File: src/rtl/inst_prefetch_queue.sv
// Instruction prefetch queue: issues sequential reads to a synchronous instruction
// memory and buffers {pc, instr} pairs for the core. Optional macro: PREFETCH_STATS_EN.
module inst_prefetch_queue #(
   parameter int          DEPTH    = 4,
   parameter logic [31:0] RESET_PC = 32'h0000_0000
) (
   input  logic        clk,
   input  logic        rst,
   output logic [31:0] imem_addr,
   output logic        imem_req,
   input  logic [31:0] imem_data,
   input  logic        redirect,
   input  logic [31:0] redirect_pc,
   output logic        inst_valid,
   input  logic        inst_ready,
   output logic [31:0] inst,
   output logic [31:0] inst_pc
`ifdef PREFETCH_STATS_EN
   ,
   output logic [15:0] stat_fetches,
   output logic [15:0] stat_flushes
`endif
);

   localparam int PW = (DEPTH > 1) ? $clog2(DEPTH) : 1;
   localparam int CW = $clog2(DEPTH + 1);

   typedef struct packed {
      logic [31:0] pc;
      logic [31:0] instr;
   } entry_t;

   entry_t        mem [DEPTH];
   entry_t        head;
   logic [PW-1:0] wr_ptr, rd_ptr;
   logic [CW-1:0] count;
   logic [31:0]   fetch_pc, inflight_pc;
   logic          inflight, kill;

   logic          pop_raw, do_pop, push;
   logic [CW:0]   occ;
   logic [CW-1:0] remain;
   logic [PW-1:0] rd_next;
   logic          unused_bits;

   assign unused_bits = ^redirect_pc[1:0];

   assign imem_addr  = fetch_pc;
   assign inst_valid = (count != '0);
   assign inst       = head.instr;
   assign inst_pc    = head.pc;

   always_comb begin
      // NOTE: every combinational output gets a default first so no latch is inferred.
      pop_raw  = 1'b0;
      do_pop   = 1'b0;
      push     = 1'b0;
      occ      = '0;
      remain   = '0;
      rd_next  = rd_ptr;
      imem_req = 1'b0;

      pop_raw  = inst_valid && inst_ready;
      do_pop   = pop_raw && !redirect;
      push     = inflight && !kill && !redirect;
      // A same-cycle pop frees a slot, so the issue check subtracts it.
      occ      = {1'b0, count} + (CW+1)'(inflight) - (CW+1)'(pop_raw);
      remain   = count - CW'(do_pop);
      rd_next  = rd_ptr + PW'(do_pop);
      imem_req = rst && !redirect && (occ < (CW+1)'(DEPTH));
   end

   // NOTE: sequential state uses non-blocking assignments only.
   always_ff @(posedge clk or negedge rst) begin
      if (!rst) begin
         fetch_pc    <= RESET_PC;
         inflight    <= 1'b0;
         inflight_pc <= '0;
         kill        <= 1'b0;
         wr_ptr      <= '0;
         rd_ptr      <= '0;
         count       <= '0;
      end else if (redirect) begin
         fetch_pc <= {redirect_pc[31:2], 2'b00};
         kill     <= inflight;
         inflight <= 1'b0;
         wr_ptr   <= '0;
         rd_ptr   <= '0;
         count    <= '0;
      end else begin
         kill     <= 1'b0;
         inflight <= imem_req;
         if (imem_req) begin
            inflight_pc <= fetch_pc;
            fetch_pc    <= fetch_pc + 32'd4;
         end
         if (push)   wr_ptr <= wr_ptr + 1'b1;
         if (do_pop) rd_ptr <= rd_ptr + 1'b1;
         count <= count + CW'(push) - CW'(do_pop);
      end
   end

   // NOTE: storage array is not reset; occupancy and the head register gate its visibility.
   always_ff @(posedge clk) begin
      if (push && rst) mem[wr_ptr] <= '{pc: inflight_pc, instr: imem_data};
   end

   // Head register preloads the next visible entry and holds its value when the queue empties.
   always_ff @(posedge clk or negedge rst) begin
      if (!rst) begin
         head <= '0;
      end else if (!redirect) begin
         if (remain != '0)
            head <= mem[rd_next];
         else if (push)
            head <= '{pc: inflight_pc, instr: imem_data};
      end
   end

`ifdef PREFETCH_STATS_EN
   always_ff @(posedge clk or negedge rst) begin
      if (!rst) begin
         stat_fetches <= '0;
         stat_flushes <= '0;
      end else begin
         if (imem_req && stat_fetches != 16'hFFFF) stat_fetches <= stat_fetches + 16'd1;
         if (redirect && stat_flushes != 16'hFFFF) stat_flushes <= stat_flushes + 16'd1;
      end
   end
`endif

endmodule

File: config.mk
export PLATFORM = ihp-sg13g2
export DESIGN_NAME = inst_prefetch_queue
export DESIGN_NICKNAME = d
export VERILOG_FILES = /design/src/rtl/inst_prefetch_queue.sv
export SDC_FILE = /design/constraint.sdc
export NUM_CORES = 1
export LEC_CHECK = 0
export ABC_AREA = 1
export BUFFER_PORTS_ARGS = -buffer_cell sg13g2_buf_2
export CAP_MARGIN = 20
export CORE_ASPECT_RATIO = 0.5
export CORE_MARGIN = 30
export CORE_UTILIZATION = 60
export CTS_BUF_LIST = sg13g2_buf_8
export CTS_CLUSTER_DIAMETER = 150
export CTS_CLUSTER_SIZE = 8
export DETAILED_ROUTE_END_ITERATION = 10
export PLACE_DENSITY = 0.85
export RECOVER_POWER = 25
export SLEW_MARGIN = 20
export SYNTH_ARGS = -nofsm -noshare
export SYNTH_HDL_FRONTEND = slang
export SYNTH_SLANG_ARGS = --single-unit
File: constraint.sdc
create_clock -name clk -period 7 [get_ports clk]
set_input_delay 1.05 -clock clk [delete_from_list [all_inputs] [get_ports clk]]
set_output_delay 1.05 -clock clk [all_outputs]
set_load 0.1 [all_outputs]
==> flow_metrics.tcl, run 1 <==
set metrics [dict create \
    netlist_top_cells_count "nand2_1, o21ai_1, dfrbpq_1" \
    hold_slack_ps 287 \
    setup_viol 0 \
    p_per_area_nw_per_um2 200 \
    grt_pass1_vias 14574 \
    drv_fanout 0 \
    track_usage 0.0888 \
    die-area_um2 85600 \
    slew_headroom 0.813 \
    synthTopCellsByArea "dfrbpq_1, o21ai_1, nand2_1" \
    drv_cap 0 \
    core_um2 51500 \
    cts.sinks 379 \
    critPathBufInv 9 \
    synth_compound_area_frac 0.188 \
    dpl.hpwl_um 46800 \
    clockBufferDepth 3 \
    antenna_found_initial 0 \
    tns_ps 0 \
    initial_core_util 0.614 \
    postCtsSetupBuffers 0 \
    holdCritPathClass "reg2reg" \
    h-tree-depth 3 \
    synth_mux_area_frac 0 \
    p_leak_nw 1110 \
    fin_crit_sh 0.475 \
    clockPowerShare 0.153 \
    pin_count 166 \
    synth_simple_gate_area_frac 0.141 \
    fmax_mhz 301 \
    fin_skew_ps 9.89 \
    critPathArrivalTime_ps 3500 \
    worstSetupPathType "in2reg" \
    clk_pin_slew_worst_paths_ps 30 \
    wl_um 59500 \
    yosys_register_bits 379 \
    drc 0 \
    cp-start-kind "input pin" \
    syn_area_um2 31600 \
    worst_ep_required_time_ps 7170 \
    area_growth_syn_to_layout_pct 15.9 \
    clock-root-buffer "buf_8" \
    p_sw_mw 2.42 \
    grt_pass1_wl_um 93600 \
    crit_family "buffers and inverters" \
    avgSynthCellArea_um2 15.8 \
    intPower_mw 4.90 \
    seqPwrFrac 0.552 \
    synth_warnings 1 \
    numCtsBuffers 57 \
    synth_top_area_frac 0.587 \
    insertion_delay_ps 310 \
    synthXorXnorAreaFrac 0.00505 \
    drt_iter0_drc 765 \
    postCtsHoldBufs 0 \
    finalMaxSlewViolations 0 \
    post_drt_wl_per_cell_um 23.3 \
    cp_slowest_cell "buf_1" \
    place.gp.congestion 0.523 \
    p_comb_frac 0.294 \
    worstSetupEndpointType "flip-flop" \
    cpMostUsedCell "buf_1" \
    cts_resized 0 \
    firstDrtPassIters 5 \
    post_synth_num_cell_types 24 \
    switching_share 0.330 \
    via_per_inst 5.70 \
    vias 14531 \
    die_h_um 222 \
    worstPathMaxFanout 8 \
    yosysMostFrequentCell "nand2_1" \
    n_antenna_cell 0 \
    taps 0 \
    synth_cells 2008 \
    synth_ff_type "dfrbpq_1" \
    overflow 0 \
    worstPathCellList "buf_2 -> nand2_1 -> nor2_1 -> nand2_1 -> nand2_1 -> nand2_1 -> inv_1 -> buf_1 -> buf_1 -> buf_1 -> buf_1 -> buf_1 -> buf_1 -> buf_1 -> a21oi_1 -> o21ai_1 -> nand3_1 -> a22oi_1" \
    worst_pin_slew_ps 470 \
    grt_max_degree 9 \
    rsz0062_at_grt "false" \
    critical-path-max-stage-delay_ps 200 \
    die_w_um 385 \
    drive_above_1_share 0.0635 \
    seq_area_frac_synth 0.587 \
    min_period_ps 3330 \
    fp-row-count 42 \
    synth_comb_area_leader "compound AO/OA/AOI/OAI gates" \
    cts_tree "done" \
    ant_nets 0 \
    portBuffers 159 \
    n_fill_cell 2438 \
    outcome "finished clean" \
    yosys.area.top_type "dfrbpq_1" \
    ir_drop_uv 2110 \
    nets 2619 \
    hold_violations 0 \
]
[through the flow]
step	total power [mW]	setup WS (ps)	std cells	instance area, um^2	util
2_1_floorplan	5.64	3740	2258	33500	-
3_3_place_gp	6.19	3460	2492	35400	0.688
3_5_place_dp	6.27	3410	2492	35400	0.688
4_1_cts	7.38	3740	2550	36800	0.714
5_1_grt	7.65	3450	2550	36700	0.712
6_report	7.32	3670	2550	36700	0.712
[logic make-up (layout without fill, tap and decap cells)]
| logic type | after synthesis | after routing |
|---|---|---|
| AO/OA/AOI/OAI | 637 | 637 |
| AND/OR/NAND/NOR | 571 | 571 |
| buffers and inverters | 408 | 700 |
| flip-flops | 379 | 379 |
| XOR/XNOR | 11 | 11 |
| other | 2 | 252 |
[path summary, 6_finish.rpt]
path / startpoint / to / slack (ps) / cells past startpoint
min in group asynchronous: rst / wr_ptr[0]$_DFFE_PN0P_ / 1050 / 1
worst max-delay path: inst_ready / inst[14]$_DFFE_PN0P_ / 3670 / 18
worst min-delay path: mem[3][6]$_DFFE_PP_ / mem[3][6]$_DFFE_PP_ / 290 / 2
worst min register to register: mem[3][6]$_DFFE_PP_ / mem[3][6]$_DFFE_PP_ / 290 / 2
max in group asynchronous: rst / inst[13]$_DFFE_PN0P_ / 4770 / 6
worst max register to register: imem_addr[3]$_DFFE_PN0P_ / imem_addr[31]$_DFFE_PN0P_ / 3960 / 15
[cells in the final DEF, fill, tap and decap left out, types with 6 or more instances in the layout]
cell,instances
buf_2,96
nor3_1,6
tiehi,248
nor2_1,25
o21ai_1,387
inv_1,262
nand3_1,120
xnor2_1,10
buf_8,57
a22oi_1,85
a21oi_1,164
nand2_1,395
buf_1,284
dfrbpq_1,379
[registers in the layout, summed over array words and instances, names as in the netlist]
name	flops
inst_pc	30
rd_ptr	2
inflight	1
imem_addr	30
inst	32
inflight_pc	30
count	3
mem	248
wr_ptr	2
kill	1
[area by class of cell]
class                      count  area, um^2  area share
sequential                   379       18600       0.506
multi-input combinational   1219       10600       0.288
timing repair buffer         380        2930      0.0799
tie                          252        1830      0.0499
inverter                     262        1430      0.0389
clock buffer                  57        1340      0.0367
clock inverter                 1        10.9    0.000297
[per-layer routing]
| layer | wire, um | GRT usage | share of wire |
|---|---|---|---|
| Metal2 | 32100 | 0.221 | 0.54 |
| Metal3 | 25900 | 0.142 | 0.44 |
| Metal4 | 1500 | 0.000604 | 0.025 |
| Metal5 | 6 | 0 | 0.00010 |
[worst min-delay path, stage by stage, from the launching register on]
cell and delay [ps]:
dfrbpq_1 180, nand2_1 40, o21ai_1 40
[power by group through the flow]
| stage | registers, mW | clock network [mW] | logic, mW |
|---|---|---|---|
| final | 4.04 | 1.12 | 2.15 |
| after floorplan | 4.72 | 0 | 0.923 |
| after global routing | 4.09 | 1.21 | 2.35 |
| after detailed placement | 4.08 | 0 | 2.19 |
| after global placement | 4.06 | 0 | 2.13 |
| after CTS | 4.05 | 1.13 | 2.20 |
Power figures use the tool's default switching activity.
==> inputs of run 2 (changes only) <==
clock period = 3.1 ns   (was 7 ns; I/O delays follow)
==> run 2 against run 1 <==
Compared with the run above: clock skew fell by 0.54 ps; wire length increased by 4.1%; critical path type is now reg2reg; sequential cell count is the same; largest power group unchanged; largest cell class unchanged.
==> flow_metrics.tcl, run 2 (synthesized netlist as in run 1, its figures left out) <==
set metrics [dict create \
    dpl_cell_area_um2 35500 \
    worst_pin_slew_ps 594 \
    antenna_found_initial 0 \
    grt_util_metal3 0.150 \
    grt_pass1_wl_um 97100 \
    seq_area_um2 18600 \
    outcome "finished clean" \
    drv_fanout 0 \
    slew_headroom 0.763 \
    clock-root-buffer "buf_8" \
    area_growth_syn_to_layout_pct 16.4 \
    metal4_usage 0.000855 \
    largest_reg_flops 248 \
    worstPathMaxFanout 5 \
    wl_um 62000 \
    critPathArrivalTime_ps 2970 \
    drc 0 \
    fin_util 0.715 \
    fin_skew_ps 9.35 \
    hold_violations 0 \
    fp-row-count 42 \
    h-tree-depth 3 \
    post_drt_wl_per_cell_um 24.2 \
    cp-start-kind "flip-flop" \
    cts_tree "done" \
    ant_nets 0 \
    p_per_area_nw_per_um2 451 \
    fmax_mhz 360 \
    drv_cap 0 \
    finalMaxSlewViolations 0 \
    clk_pin_slew_worst_paths_ps 30 \
    cts.sinks 379 \
    postCtsSetupBuffers 0 \
    grt_max_degree 9 \
    nets 2633 \
    die_h_um 222 \
    drive_above_1_share 0.0718 \
    worstSetupPathType "reg2reg" \
    place.gp.congestion 0.522 \
    initial_core_util 0.614 \
    drt_iter0_drc 751 \
    grt_pass1_vias 14937 \
    worst_ep_required_time_ps 3290 \
    vias 14750 \
    final_common_cell "nand2_1" \
    dpl.hpwl_um 48900 \
    final_cell_mix "nand2_1, o21ai_1, dfrbpq_1" \
    taps 0 \
    fin_area_um2 36800 \
    overflow 0 \
    setup_viol 0 \
    worstSetupEndpointType "flip-flop" \
    p_leak_nw 1100 \
    rsz0062_at_grt "false" \
    pin_count 166 \
    numCtsBuffers 57 \
    core_um2 51500 \
    holdCritPathClass "reg2reg" \
    top_usage_layer "Metal2" \
    multiInputGateArea_um2 10600 \
    n_fill_cell 2452 \
    die-area_um2 85600 \
    tns_ps 0 \
    firstDrtPassIters 4 \
    die_w_um 385 \
    postCtsHoldBufs 0 \
    fin_crit_sh 0.897 \
    regMostFlops "mem" \
    cts_resized 0 \
    via_per_inst 5.75 \
    min_period_ps 2780 \
    ir_drop_uv 8170 \
    track_usage 0.0929 \
    grt_util_metal2 0.230 \
    clockBufferDepth 3 \
    n_antenna_cell 0 \
    portBuffers 159 \
    insertion_delay_ps 310 \
]
run 2: report_power, final:
group	total (mW)	internal [mW]	switching, mW
logic	4.94	1.18	3.76
registers	9.14	8.57	0.578
clock network	2.52	1.36	1.16
total	16.6	11.1	5.50
run 2: routing by layer:
layer	wire length [um]	share of wire
Metal2	33100	0.53
Metal5	12	0.00019
Metal4	1530	0.025
Metal3	27400	0.44
run 2: layout make-up:
cell class | instances | area share
clock buffer | 57 | 0.0365
clock inverter | 1 | 0.000296
inverter | 262 | 0.0387
multi-input combinational | 1219 | 0.287
sequential | 379 | 0.504
tie | 252 | 0.0497
timing repair buffer | 394 | 0.0835
run 2: critical path: stages (launching register included):
cell and delay [ps]:
dfrbpq_1 220, nand2_2 100, nor3_2 160, nand4_1 120, buf_1 150, nor3_2 120, nand4_1 280, nor3_2 200
nand4_1 150, buf_2 110, nor3_2 140, nand4_1 290, nor3_2 190, nand4_1 180, nand2_1 90, nand2_1 70
nand2_1 40, nand2_1 40
run 2: worst paths after layout:
| check | startpoint | end | slack (ps) | cells past startpoint |
|---|---|---|---|---|
| setup / recovery | imem_addr[3]$_DFFE_PN0P_ | imem_addr[31]$_DFFE_PN0P_ | 320 | 17 |
| hold / removal | mem[2][14]$_DFFE_PP_ | mem[2][14]$_DFFE_PP_ | 290 | 2 |
| setup reg to reg | imem_addr[3]$_DFFE_PN0P_ | imem_addr[31]$_DFFE_PN0P_ | 320 | 17 |
| hold reg to reg | mem[2][14]$_DFFE_PP_ | mem[2][14]$_DFFE_PP_ | 290 | 2 |
| max in group asynchronous | rst | inst[8]$_DFFE_PN0P_ | 1570 | 5 |
| min in group asynchronous | rst | count[2]$_DFF_PN0_ | 480 | 1 |
run 2: stage by stage:
stage | cells | hold WS [ps] | power (mW) | setup slack, ps
global placement | 2504 | 277 | 14.0 | 507
floorplan | 2258 | 268 | 12.7 | 275
detailed placement | 2504 | 281 | 14.2 | 340
finish | 2564 | 288 | 16.6 | 319
global route | 2564 | 302 | 17.3 | 62.5
CTS | 2562 | 290 | 16.7 | 289
==> inputs of run 3 (changes only) <==
CELL_PAD_IN_SITES_DETAIL_PLACEMENT = 1   (was unset)
CELL_PAD_IN_SITES_GLOBAL_PLACEMENT = 2   (was unset)
CORE_UTILIZATION = 40   (was 60)
PLACE_DENSITY = 0.84   (was 0.85)
==> run 3 against run 2 <==
Compared with the run above: worst setup slack got worse by 26 ps; non-clock buffer count rose by 17; highest routed layer is now Metal4; utilization fell by 24 points; die area rose by 38%; fmax fell by 0.92%; largest cell class unchanged; clock power rose by 3%; final cell count rose by 0.66%; sequential power barely moved; critical path type unchanged; clock skew rose by 1.5 ps.
==> flow_metrics.tcl, run 3 (synthesized netlist as in run 1, its figures left out) <==
set metrics [dict create \
    critical-path-max-stage-delay_ps 310 \
    placed_cells 2520 \
    firstDrtPassIters 4 \
    fin_crit_sh 0.906 \
    post_drt_wl_per_cell_um 26.9 \
    postCtsHoldBufs 0 \
    h-tree-depth 3 \
    clock-root-buffer "buf_8" \
    portBuffers 159 \
    drive_above_1_share 0.0647 \
    cts_resized 0 \
    drt_iter0_drc 475 \
    switching_share 0.335 \
    ant_nets 0 \
    die_w_um 458 \
    fin_cells 2581 \
    power_mw 16.7 \
    area_growth_syn_to_layout_pct 17.0 \
    ir_drop_uv 13500 \
    worst_ep_required_time_ps 3290 \
    dpl_cell_area_um2 35800 \
    drc 0 \
    layout_setup_ws_ps 293 \
    critPathArrivalTime_ps 3000 \
    overflow 0 \
    hold_violations 0 \
    grt_pass1_vias 15751 \
    antenna_found_initial 0 \
    outcome "finished clean" \
    numCtsBuffers 57 \
    multiInputGateArea_um2 10600 \
    p_per_area_nw_per_um2 451 \
    clockBufferDepth 3 \
    fin_skew_ps 10.9 \
    dpl.hpwl_um 54500 \
    cp-start-kind "flip-flop" \
    clk_pin_slew_worst_paths_ps 30 \
    intPower_mw 11.1 \
    cts_tree "done" \
    fmax_mhz 356 \
    cp_slowest_cell "nand4_1" \
    pre_cts_ws_ps 241 \
    worstPathMaxFanout 5 \
    insertion_delay_ps 310 \
    setup_viol 0 \
    taps 0 \
    postCtsSetupBuffers 0 \
    die-area_um2 119000 \
    track_usage 0.0762 \
    seq_area_um2 18600 \
    seqPwrFrac 0.548 \
    p_sw_mw 5.59 \
    wl_um 69500 \
    fin_area_um2 37000 \
    min_period_ps 2810 \
    regMostFlops "mem" \
    slew_headroom 0.651 \
    grt_max_degree 9 \
    drv_fanout 0 \
    pin_count 166 \
    n_fill_cell 5473 \
    core_um2 78100 \
    fp-row-count 52 \
    worstSetupPathType "reg2reg" \
    drv_cap 0 \
    n_antenna_cell 0 \
    holdCritPathClass "reg2reg" \
    worstSetupEndpointType "flip-flop" \
    final_common_cell "nand2_1" \
    vias 14348 \
    cpMostUsedCell "nor3_2" \
    place.gp.congestion 0.506 \
    worstPathCellList "nand2_2 -> nor3_2 -> nand4_1 -> nor3_2 -> nand4_1 -> nor3_2 -> nand4_1 -> nor3_2 -> nand4_1 -> buf_2 -> nor3_2 -> nand3_1 -> nand2b_1 -> nand2_1 -> nand2_2 -> nand2_2" \
    die_h_um 259 \
    grt_pass1_wl_um 108000 \
    largest_reg_flops 248 \
    cts.sinks 379 \
    p_comb_frac 0.297 \
    initial_core_util 0.405 \
    worst_pin_slew_ps 875 \
    clockPowerShare 0.156 \
    final_cell_mix "nand2_1, o21ai_1, dfrbpq_1" \
    p_leak_nw 2490 \
    fin_util 0.474 \
    via_per_inst 5.56 \
    nets 2650 \
    finalMaxSlewViolations 0 \
]
## run 3: cell count changes in the layout (fill, tap and decap cells not counted)
cell	before	now
buf_1	276	310
buf_2	118	90
buf_8	57	59
buf_4	0	8
buf_16	0	1
## run 3: layer usage
layer   global-route usage  routed length (um)  up-vias  part of all wire
Metal4                   0                 253        0            0.0036
Metal3               0.132               32600       67              0.47
Metal1                   -                   -     7821                 -
Metal5                   0                   0        -                 0
Metal2               0.177               36600     6460              0.53
## run 3: worst max-delay path: cells and delay by family, from the launching register on
family | cells | cell delay [ps]
buffers and inverters | 1 | 120
DFF | 1 | 220
and+or+nand+nor | 15 | 2340
## run 3: worst paths after layout
path | end | from | depth (start not counted) | slack, ps
max in group asynchronous | inst[14]$_DFFE_PN0P_ | rst | 6 | 1310
worst max register to register | imem_addr[29]$_DFFE_PN0P_ | imem_addr[3]$_DFFE_PN0P_ | 16 | 290
min in group asynchronous | rd_ptr[0]$_DFFE_PN0P_ | rst | 2 | 630
worst max-delay path | imem_addr[29]$_DFFE_PN0P_ | imem_addr[3]$_DFFE_PN0P_ | 16 | 290
worst min register to register | mem[1][34]$_DFFE_PP_ | mem[1][34]$_DFFE_PP_ | 2 | 290
worst min-delay path | mem[1][34]$_DFFE_PP_ | mem[1][34]$_DFFE_PP_ | 2 | 290
## run 3: power groups by stage
| stage | clock (mW) | sequential [mW] | combinational (mW) |
|---|---|---|---|
| floorplan | 0 | 10.7 | 2.08 |
| global placement | 0 | 9.20 | 5.01 |
| detailed placement | 0 | 9.23 | 5.13 |
| CTS | 2.66 | 9.17 | 5.15 |
| global route | 2.83 | 9.27 | 5.48 |
| finish | 2.60 | 9.14 | 4.95 |
## run 3: per-stage QoR
stage / hold slack [ps] / TNS [ps]
after floorplan: 268 / 0
after global placement: 277 / 0
after detailed placement: 281 / 0
after CTS: 289 / 0
after global routing: 286 / -11.9
final: 288 / 0
## run 3: final cells by class
| cell class | instances | area share |
|---|---|---|
| flip-flops and latches | 379 | 0.501 |
| tie cells | 252 | 0.0494 |
| multi-input cells | 1219 | 0.286 |
| clock inverters | 1 | 0.000294 |
| repair buffers | 411 | 0.0885 |
| clock buffers | 57 | 0.0363 |
| inverters | 262 | 0.0385 |
